### config.mk
export PLATFORM = ihp-sg13g2
export DESIGN_NAME = operand_loader
export DESIGN_NICKNAME = d
export VERILOG_FILES = /design/src/rtl/matrix_pkg.sv /design/src/rtl/operand_addr_gen.sv /design/src/rtl/operand_loader.sv
export SDC_FILE = /design/constraint.sdc
export NUM_CORES = 1
export LEC_CHECK = 0
export BUFFER_PORTS_ARGS = -buffer_cell sg13g2_buf_2
export CAP_MARGIN = 20
export CELL_PAD_IN_SITES_DETAIL_PLACEMENT = 1
export CELL_PAD_IN_SITES_GLOBAL_PLACEMENT = 2
export CORE_ASPECT_RATIO = 1.1
export CORE_MARGIN = 20
export CORE_UTILIZATION = 38
export CTS_CLUSTER_DIAMETER = 120
export DETAILED_ROUTE_END_ITERATION = 8
export PLACE_DENSITY_LB_ADDON = 0.1
export REMOVE_ABC_BUFFERS = 1
export SKIP_CTS_REPAIR_TIMING = 1
export SLEW_MARGIN = 20
export SYNTH_ARGS = -nofsm -noshare
export SYNTH_HDL_FRONTEND = slang
export SYNTH_HIERARCHICAL = 1
export SYNTH_SLANG_ARGS = --single-unit
### constraint.sdc
create_clock -name clk -period 16.2 [get_ports clk]
set_clock_uncertainty 0.05 [all_clocks]
set_input_delay 3.24 -clock clk [delete_from_list [all_inputs] [get_ports clk]]
set_output_delay 3.24 -clock clk [all_outputs]
set_load 0.05 [all_outputs]
### src/rtl/matrix_pkg.sv
// Shared definitions for the matrix datapath: op codes, default sizing and loader states.
package matrix_pkg;

  localparam int DATA_W_DEF    = 8;
  localparam int MAX_DIM_DEF   = 5;
  localparam int NUM_SLOTS_DEF = 10;
  localparam int ADDR_W_DEF    = 8;
  localparam int MAX_ELEMS     = MAX_DIM_DEF * MAX_DIM_DEF;

  localparam logic [2:0] OP_TRANSPOSE = 3'b000;
  localparam logic [2:0] OP_ADD       = 3'b001;
  localparam logic [2:0] OP_SCALAR    = 3'b010;
  localparam logic [2:0] OP_MULTIPLY  = 3'b011;
  localparam logic [2:0] OP_CONV      = 3'b100;

  typedef enum logic [2:0] {
    ST_IDLE   = 3'd0,
    ST_CHECK  = 3'd1,
    ST_READ_A = 3'd2,
    ST_READ_B = 3'd3,
    ST_DRAIN  = 3'd4
  } loader_state_e;

  function automatic logic op_uses_b(input logic [2:0] op);
    case (op)
      OP_ADD, OP_MULTIPLY, OP_CONV: return 1'b1;
      default:                      return 1'b0;
    endcase
  endfunction

  function automatic logic dim_valid(input logic [2:0] d, input int max_dim);
    return (d != 3'd0) && (int'(d) <= max_dim);
  endfunction

endpackage

### src/rtl/operand_addr_gen.sv
// Flat RAM address for element idx of slot id, with a slot/element range check.
module operand_addr_gen
  import matrix_pkg::*;
#(
  parameter int ADDR_W    = ADDR_W_DEF,
  parameter int ID_W      = 4,
  parameter int IDX_W     = 5,
  parameter int NUM_SLOTS = NUM_SLOTS_DEF,
  parameter int ELEMS     = MAX_ELEMS
) (
  input  logic [ID_W-1:0]   id,
  input  logic [IDX_W-1:0]  idx,
  output logic [ADDR_W-1:0] addr,
  output logic              in_range
);

  always_comb begin
    addr     = ADDR_W'(int'(id) * ELEMS + int'(idx));
    in_range = (int'(id) < NUM_SLOTS) && (int'(idx) < ELEMS);
  end

endmodule

### src/rtl/operand_loader.sv
// Fetches operand matrices from the element RAM into flat row-major buffers.
// Optional OPERAND_ZERO_PAD_EN clears the target buffers before each load.
module operand_loader
  import matrix_pkg::*;
#(
  parameter int DATA_W    = DATA_W_DEF,
  parameter int MAX_DIM   = MAX_DIM_DEF,
  parameter int NUM_SLOTS = NUM_SLOTS_DEF,
  parameter int ADDR_W    = ADDR_W_DEF
) (
  input  logic                                clk,
  input  logic                                rst,
  input  logic                                start,
  input  logic [2:0]                          op_type,
  input  logic [3:0]                          id_a,
  input  logic [3:0]                          id_b,
  input  logic [2:0]                          a_m,
  input  logic [2:0]                          a_n,
  input  logic [2:0]                          b_m,
  input  logic [2:0]                          b_n,
  output logic                                mem_rd_en,
  output logic [ADDR_W-1:0]                   mem_rd_addr,
  input  logic [DATA_W-1:0]                   mem_rd_data,
  output logic [MAX_DIM*MAX_DIM*DATA_W-1:0]   buf_a,
  output logic [MAX_DIM*MAX_DIM*DATA_W-1:0]   buf_b,
  output logic [2:0]                          out_a_m,
  output logic [2:0]                          out_a_n,
  output logic [2:0]                          out_b_m,
  output logic [2:0]                          out_b_n,
  output logic                                busy,
  output logic                                load_done,
  output logic                                load_error
);

  localparam int ELEMS = MAX_DIM * MAX_DIM;
  localparam int CNT_W = $clog2(ELEMS + 1);
  localparam int BUF_W = ELEMS * DATA_W;

  loader_state_e     state_q, state_d;
  logic [2:0]        op_q, op_d;
  logic [3:0]        id_a_q, id_a_d, id_b_q, id_b_d;
  logic [2:0]        a_m_q, a_m_d, a_n_q, a_n_d, b_m_q, b_m_d, b_n_q, b_n_d;
  logic [CNT_W-1:0]  idx_q, idx_d;
  logic              rd_en_q, rd_en_d;
  logic [ADDR_W-1:0] rd_addr_q, rd_addr_d;
  logic              tag_valid_q, tag_valid_d, tag_sel_q, tag_sel_d;
  logic [CNT_W-1:0]  tag_idx_q, tag_idx_d;
  logic [BUF_W-1:0]  buf_a_q, buf_a_d, buf_b_q, buf_b_d;
  logic              busy_q, busy_d, done_q, done_d, err_q, err_d;

  logic [CNT_W-1:0]  na_s, nb_s;
  logic              use_b_s, cfg_bad_s;
  logic [3:0]        gen_id_s;
  logic [ADDR_W-1:0] addr_s;
  logic              addr_ok_s;

  // Operation sizes and configuration check from the latched request.
  always_comb begin
    use_b_s = op_uses_b(op_q);
    na_s    = CNT_W'(int'(a_m_q) * int'(a_n_q));
    if (use_b_s) begin
      nb_s = CNT_W'(int'(b_m_q) * int'(b_n_q));
    end else begin
      nb_s = '0;
    end
    cfg_bad_s = (int'(id_a_q) >= NUM_SLOTS) || !dim_valid(a_m_q, MAX_DIM) ||
                !dim_valid(a_n_q, MAX_DIM) ||
                (use_b_s && ((int'(id_b_q) >= NUM_SLOTS) || !dim_valid(b_m_q, MAX_DIM) ||
                             !dim_valid(b_n_q, MAX_DIM)));
  end

  // Next-state, capture pipeline and buffer update.
  always_comb begin
    state_d     = state_q;
    op_d        = op_q;
    id_a_d      = id_a_q;
    id_b_d      = id_b_q;
    a_m_d       = a_m_q;
    a_n_d       = a_n_q;
    b_m_d       = b_m_q;
    b_n_d       = b_n_q;
    idx_d       = idx_q;
    err_d       = err_q;
    done_d      = 1'b0;
    buf_a_d     = buf_a_q;
    buf_b_d     = buf_b_q;
    tag_valid_d = rd_en_q;
    tag_sel_d   = (state_q == ST_READ_B);
    tag_idx_d   = idx_q;

    // The tag trails its read by one cycle, lining up with the RAM data.
    if (tag_valid_q) begin
      if (tag_sel_q) begin
        buf_b_d[int'(tag_idx_q)*DATA_W +: DATA_W] = mem_rd_data;
      end else begin
        buf_a_d[int'(tag_idx_q)*DATA_W +: DATA_W] = mem_rd_data;
      end
    end else begin
      buf_a_d = buf_a_q;
    end

    case (state_q)
      ST_IDLE: begin
        if (start) begin
          op_d   = op_type;
          id_a_d = id_a;
          a_m_d  = a_m;
          a_n_d  = a_n;
          if (op_uses_b(op_type)) begin
            id_b_d = id_b;
            b_m_d  = b_m;
            b_n_d  = b_n;
          end else begin
            id_b_d = id_b_q;
          end
          err_d   = 1'b0;
          state_d = ST_CHECK;
        end else begin
          state_d = ST_IDLE;
        end
      end
      ST_CHECK: begin
        if (cfg_bad_s) begin
          err_d   = 1'b1;
          state_d = ST_IDLE;
        end else begin
          idx_d   = '0;
          state_d = ST_READ_A;
`ifdef OPERAND_ZERO_PAD_EN
          buf_a_d = '0;
          if (nb_s != '0) begin
            buf_b_d = '0;
          end else begin
            buf_b_d = buf_b_q;
          end
`endif
        end
      end
      ST_READ_A: begin
        if (idx_q == na_s - CNT_W'(1)) begin
          idx_d = '0;
          if (nb_s != '0) begin
            state_d = ST_READ_B;
          end else begin
            state_d = ST_DRAIN;
          end
        end else begin
          idx_d = idx_q + CNT_W'(1);
        end
      end
      ST_READ_B: begin
        if (idx_q == nb_s - CNT_W'(1)) begin
          idx_d   = '0;
          state_d = ST_DRAIN;
        end else begin
          idx_d = idx_q + CNT_W'(1);
        end
      end
      ST_DRAIN: begin
        done_d  = 1'b1;
        state_d = ST_IDLE;
      end
      default: begin
        state_d = ST_IDLE;
      end
    endcase

    busy_d = (state_d != ST_IDLE);
  end

  operand_addr_gen #(
    .ADDR_W   (ADDR_W),
    .ID_W     (4),
    .IDX_W    (CNT_W),
    .NUM_SLOTS(NUM_SLOTS),
    .ELEMS    (ELEMS)
  ) u_addr_gen (
    .id      (gen_id_s),
    .idx     (idx_d),
    .addr    (addr_s),
    .in_range(addr_ok_s)
  );

  // Read strobe and address are registered from the next-state view.
  always_comb begin
    if (state_d == ST_READ_B) begin
      gen_id_s = id_b_d;
    end else begin
      gen_id_s = id_a_d;
    end
    rd_en_d = ((state_d == ST_READ_A) || (state_d == ST_READ_B)) && addr_ok_s;
    if (rd_en_d) begin
      rd_addr_d = addr_s;
    end else begin
      rd_addr_d = '0;
    end
  end

  // State and datapath registers.
  always_ff @(posedge clk or posedge rst) begin
    if (rst) begin
      state_q     <= ST_IDLE;
      op_q        <= 3'd0;
      id_a_q      <= 4'd0;
      id_b_q      <= 4'd0;
      a_m_q       <= 3'd0;
      a_n_q       <= 3'd0;
      b_m_q       <= 3'd0;
      b_n_q       <= 3'd0;
      idx_q       <= '0;
      rd_en_q     <= 1'b0;
      rd_addr_q   <= '0;
      tag_valid_q <= 1'b0;
      tag_sel_q   <= 1'b0;
      tag_idx_q   <= '0;
      buf_a_q     <= '0;
      buf_b_q     <= '0;
      busy_q      <= 1'b0;
      done_q      <= 1'b0;
      err_q       <= 1'b0;
    end else begin
      state_q     <= state_d;
      op_q        <= op_d;
      id_a_q      <= id_a_d;
      id_b_q      <= id_b_d;
      a_m_q       <= a_m_d;
      a_n_q       <= a_n_d;
      b_m_q       <= b_m_d;
      b_n_q       <= b_n_d;
      idx_q       <= idx_d;
      rd_en_q     <= rd_en_d;
      rd_addr_q   <= rd_addr_d;
      tag_valid_q <= tag_valid_d;
      tag_sel_q   <= tag_sel_d;
      tag_idx_q   <= tag_idx_d;
      buf_a_q     <= buf_a_d;
      buf_b_q     <= buf_b_d;
      busy_q      <= busy_d;
      done_q      <= done_d;
      err_q       <= err_d;
    end
  end

  assign mem_rd_en   = rd_en_q;
  assign mem_rd_addr = rd_addr_q;
  assign buf_a       = buf_a_q;
  assign buf_b       = buf_b_q;
  assign out_a_m     = a_m_q;
  assign out_a_n     = a_n_q;
  assign out_b_m     = b_m_q;
  assign out_b_n     = b_n_q;
  assign busy        = busy_q;
  assign load_done   = done_q;
  assign load_error  = err_q;

endmodule

======== Word level (Yosys, flattened, before mapping) ========
Cells that the tools add are included.
operators by class
  add/subtract/negate cells ............... 5
  multiply operators ...................... 3
  order comparisons ....................... 8
  eq/ne operators ......................... 16
  shift-type cells ........................ 2
  muxes and demuxes ....................... 28
  bitwise operators ....................... 1
  reductions and logical operators ........ 32
operator list
  operator                  count
  $bwmux 200                2
  $shift 8x33->200 const A  1
  $shiftx 8x33->200         1
  $neg 8->33                1
  $mux 4                    6
  $mux 5                    4
  $eq 3x2->1 const B        6
  $pmux 5 s3                1
  $reduce_bool 3->1         5
  $le 3x3->1 const B        4
  $pmux 3 s4                1
  $eq 5x5->1                2
  $mul 3x3->5               2
  $sub 5x1->5 const B       2
  $eq 3x1->1 const B        3
  $eq 3x3->1 const B        3
  $mux 3                    3
  $add 8x6->8               1
  $ge 4x4->1 const B        2
  $mul 4x5->8 const B       1
  $mux 1                    8
  $mux 8                    1
  $logic_and 1x1->1         7
  $logic_or 1x1->1          6
  14 further kinds          22
storage, ports and cells
  register bits ........................... 450
  output and inout port bits .............. 424
  word-level logic and storage cells ...... 114

======== Logic depth before layout (Yosys ltp) ========
  word-level depth ........................ 15
  gate-level depth with buffers ........... 21
  mapped depth without buffers ............ 16

======== Hierarchy ========
Netlist, hierarchy kept.
by module, submodules not included
  module            times used  cells each  area each (um^2)
  operand_loader    1           1,391       34,654.4
  operand_addr_gen  1           101         1,114.0

======== Least setup slack after synthesis ========
No wires, ideal clock.
  kind .................................... input port to flip-flop
  start ................................... in start
  end ..................................... reg rd_addr_q[7], in the netlist mem_rd_addr[7]
  library setup time ...................... 0.117 ns
  data arrival time ....................... 5.022 ns
  slack ................................... 11.011 ns
  stages on the path ...................... 14
  path buffers ............................ 3
  cells stage by stage .................... nand3_1 > buf_1 > nor2_1 > mux2_1 > mux2_1 > buf_16 > a21oi_2 > o21ai_1 > a21o_1 > buf_8 > o21ai_1 > a221oi_1 > or3_1 > and3_1
between the ends
  elaborated cells on any way between the ends .. 16
  those cells by class .................... 1 x add/sub; 1 x mul; 1 x order compare; 2 x eq/ne; 8 x mux; 3 x reduce/logical
RTL lines
  element               RTL line                source
  start, declared       operand_loader.sv:13    input logic start,
  $mux 4                operand_loader.sv:104   if (start) begin
  $mux 4                operand_loader.sv:102   case (state_q)
  net id_b_d[0]         operand_loader.sv:41    logic [3:0] id_a_q, id_a_d, id_b_q, id_b_d;
  $mux 4                operand_loader.sv:186   if (state_d == ST_READ_B) begin
  net gen_id_s[0]       operand_loader.sv:53    logic [3:0] gen_id_s;
  $mul 4x5->8           operand_addr_gen.sv:18  addr = ADDR_W'(int'(id) * ELEMS + int'(idx));
  $add 8x6->8           operand_addr_gen.sv:18
  net addr_s[7]         operand_loader.sv:54    logic [ADDR_W-1:0] addr_s;
  $mux 8                operand_loader.sv:192   if (rd_en_d) begin
  net rd_addr_d[7]      operand_loader.sv:45    logic [ADDR_W-1:0] rd_addr_q, rd_addr_d;
  end signal, assigned  operand_loader.sv:232   rd_addr_q <= rd_addr_d;
  end, declared         operand_loader.sv:45
The timed path passes the listed nets, and every way through them passes these cells.
A chain may end at the register's enable or synchronous reset.

======== Worst setup path in the final report ========
Same ends and word-level chain as after synthesis.

==> impl_results.md <==
- Synth unique cells: 40
- GRT overflow: 0
- Sink Count: 450
- Yosys warning count: 4
- Crit Path Class: in -> reg
- Sequential area share after synthesis: 61.63%
- Hold path depth: 0
- Largest family of logic cells by synthesized area: multiplexers
- Root Buffer: buf_16
- # Max-Cap Violations: 0
- WL per Instance: 45.79 um
- CTS Buf Count: 74
- Minimum clock period: 5.519 ns
- Initial antenna violation count: 0
- IO buf count: 457
- Post-route cell area: 43210 um^2
- Switching share of power: 29.63%
- Slowest-stage cell, CP: nor2_1
- Clk pwr share: 25.6%
- Fin Setup TNS: 0 ns
- Crit path cell chain: buf_2 -> nand3_1 -> nor2_1 -> mux2_1 -> mux2_1 -> buf_1 -> xnor2_1 -> nand3_1 -> o21ai_1 -> o21ai_1 -> a221oi_1 -> or3_1 -> and3_1
- Area after DPL: 39490 um^2
- Failing checks: fanout limit
- Syn-to-layout area delta: 20.79%
- Worst Path Max Fanout: 8
- Final WL: 93.91 mm
- Diodes inserted: 0
- Filler instances: 5681
- Die height: 361.8 um
- Largest net degree at the start of global routing: 17
- Residual DRC count: 0
- Initial core utilization: 38.54%
- Combinational group share of total power: 28.1%
- Yosys top cell area share: 61.63%
- VDD IR max: 1.667 mV
- CP peak stage delay: 0.42 ns
- Antenna viol nets, final: 0
- First-pass GRT wire length: 133.5 mm
- Maximum clock path buffer count: 3
- Reg2Reg Depth: 19
- Number of global-route vias before repair: 14920
- Flop pwr share: 46.3%
- Layout Nets: 2079
- Max-fanout violation count: 1
- Die area: 120300 um^2
- Die Width: 332.5 um
- Vias per cell: 6.401
- FF+latch count, synth: 450
- FF+latch area: 22050 um^2
- Worst EP required: 16.36 ns
- H-tree levels: 4
- Simple-gate area share of the yosys netlist: 7.776%
- TritonCTS clock tree: built
- Core Area: 92820 um^2
- # setup viols final: 0
- Sw Pwr: 1.255 mW
- Synthesized netlist cell count: 1492
- DR pass1 iterations: 4
- Fmax: 181.2 MHz
- Compound-Gate Fraction of Synth Area: 3.600%
- RSZ-0062 raised after global routing: no
- Hold WC Path Type: reg -> reg
- Clk slew on worst S/H paths: 0.02 ns
- WP data arrival: 5.68 ns
- DR vias: 13130
- Cell Rows: 84
- Final hold vios: 0
- Syn_area_per_cell: 23.97 um^2
- DR WL Metal4: 914 um
- Pleak: 3273 nW
- Multi-input gate area: 11900 um^2
- Synth area leader: dfrbpq_1
- WL Metal2: 43.17 mm
- Final hold slack: 0.2125 ns
- Non-filler cells, final: 2051
- Outcome: finished, violations left
- Pwr Density: 98.01 nW/um^2
- Final RePlAce weighted congestion: 0.5987
- Hpwl dp: 74.83 mm
- Final Cycle Share: 34.07%
- Startpoint Class: primary input
- Xor/xnor cell area share of the yosys netlist: 0.8522%
- Area contributors post-synth: dfrbpq_1 (62%), mux2_1 (21%), buf_1 (2.4%)
- Metal3 WL post-DR: 49.82 mm
- Post-synthesis mux area share: 21.05%
- Clk Latency, worst-skew pair: 0.32 ns
- N_taps: 0
- Total power: 4.235 mW
- Ports: 458
- GRT Total Usage: 9.959%
- DRT iter0 DRCs: 559
- Mapped cell area: 35770 um^2
- Slew headroom: 47.19%
- Top_reg_cell synth: dfrbpq_1
- Placed cell count: 1969
- CP Capture Type: flop
- Slew Viols, Final: 0
- Share of layout cells above drive strength 1: 27.25%
- Slew @ Worst Pin: 1.324 ns
- Int Pwr: 2.977 mW
## cell type report
| type | instances | share of cell area [%] |
|---|---|---|
| Multi-Input combinational cell | 866 | 27.55 |
| Sequential cell | 450 | 51.02 |
| Clock buffer | 82 | 8.609 |
| Timing Repair Buffer | 631 | 12.52 |
| Inverter | 22 | 0.2982 |
## sequential cells by signal (all words and copies together), names as in the netlist, 3 cells and up
| register | flops |
|---|---|
| buf_a | 200 |
| state_q | 3 |
| idx_q | 5 |
| out_b_n | 3 |
| buf_b | 200 |
| id_b_q | 4 |
| out_a_m | 3 |
| tag_idx_q | 5 |
| out_a_n | 3 |
| mem_rd_addr | 8 |
| out_b_m | 3 |
| id_a_q | 4 |
| op_q | 3 |
## metal layers
metal,vias up,track usage [%],part of all wire [%]
Metal3,86,19.02,53
Metal5,-,0,0
Metal4,0,0,0.97
Metal1,6647,-,-
Metal2,6396,20.88,46
## power groups by stage
stage	clock, mW	sequential, mW	combinational, mW
global route	1.13	1.98	1.28
detailed placement	0	1.97	1.20
finish	1.09	1.96	1.19
floorplan	0	2.32	0.453
global placement	0	1.98	1.19
CTS	1.09	1.97	1.20
## logic make-up (layout without fill, tap and decap cells)
kind of cell | after synthesis | in the layout
flops | 450 | 450
xor+xnor | 21 | 21
simple gates | 304 | 304
compound gates | 126 | 126
mux | 415 | 415
buf+inv | 176 | 735
## worst paths after layout
check | start | slack, ns | to
max in group asynchronous | rst | 11.05 | buf_b[183]$_DFFE_PP0P_
min reg2reg | idx_q[0]$_DFF_PP0_ | 0.21 | tag_idx_q[0]$_DFF_PP0_
min in group asynchronous | rst | 3.17 | buf_a[84]$_DFFE_PP0P_
min | idx_q[0]$_DFF_PP0_ | 0.21 | tag_idx_q[0]$_DFF_PP0_
max | start | 10.68 | mem_rd_addr[7]$_DFF_PP0_
max reg2reg | out_a_m[1]$_DFFE_PP0P_ | 12.41 | mem_rd_addr[7]$_DFF_PP0_
## through the flow
step / utilization, % / setup slack (ns)
finish: 46.55 / 10.68
global route: 46.55 / 10.51
CTS: 46.55 / 10.75
detailed placement: 42.54 / 10.36
global placement: 42.54 / 10.45
floorplan: - / 5.139
## synth_stat cells, types with 8 or more instances
cell / n
or2_1: 10
or3_1: 8
inv_1: 19
buf_1: 116
xor2_1: 8
nor2_1: 48
nand3_1: 28
a21oi_1: 26
o21ai_1: 56
buf_8: 21
dfrbpq_1: 450
xnor2_1: 13
and3_1: 12
a21o_1: 14
and2_1: 29
a22oi_1: 19
nand2_1: 63
mux2_1: 415
nand4_1: 14
nand2b_1: 24
nor2b_1: 18
a221oi_1: 10
buf_4: 10
nor3_1: 17
## placed cells by master (no fill, tap or decap), types with 5 or more instances in the layout
| cell type | netlist | final |
|---|---|---|
| a21o_1 | 14 | 14 |
| a21oi_1 | 26 | 26 |
| a221oi_1 | 10 | 10 |
| a22oi_1 | 19 | 19 |
| and2_1 | 29 | 29 |
| and3_1 | 12 | 12 |
| and4_1 | 5 | 5 |
| buf_1 | 116 | 174 |
| buf_16 | 4 | 82 |
| buf_2 | 3 | 457 |
| dfrbpq_1 | 450 | 450 |
| inv_1 | 19 | 19 |
| mux2_1 | 415 | 415 |
| nand2_1 | 63 | 63 |
| nand2b_1 | 24 | 24 |
| nand3_1 | 28 | 28 |
| nand3b_1 | 5 | 5 |
| nand4_1 | 14 | 14 |
| nor2_1 | 48 | 48 |
| nor2b_1 | 18 | 18 |
| nor2b_2 | 5 | 5 |
| nor3_1 | 17 | 17 |
| nor4_1 | 6 | 6 |
| o21ai_1 | 56 | 56 |
| or2_1 | 10 | 10 |
| or3_1 | 8 | 8 |
| xnor2_1 | 13 | 13 |
| xor2_1 | 8 | 8 |
## critical path, delay by kind of cell
kind / cells / cell delay [ns]
XOR/XNOR: 1 / 0.26
buffers and inverters: 2 / 0.26
AND/OR/NAND/NOR: 5 / 1.02
multiplexers: 2 / 0.49
AO/OA/AOI/OAI: 3 / 0.41
Power figures use the tool's default switching activity.
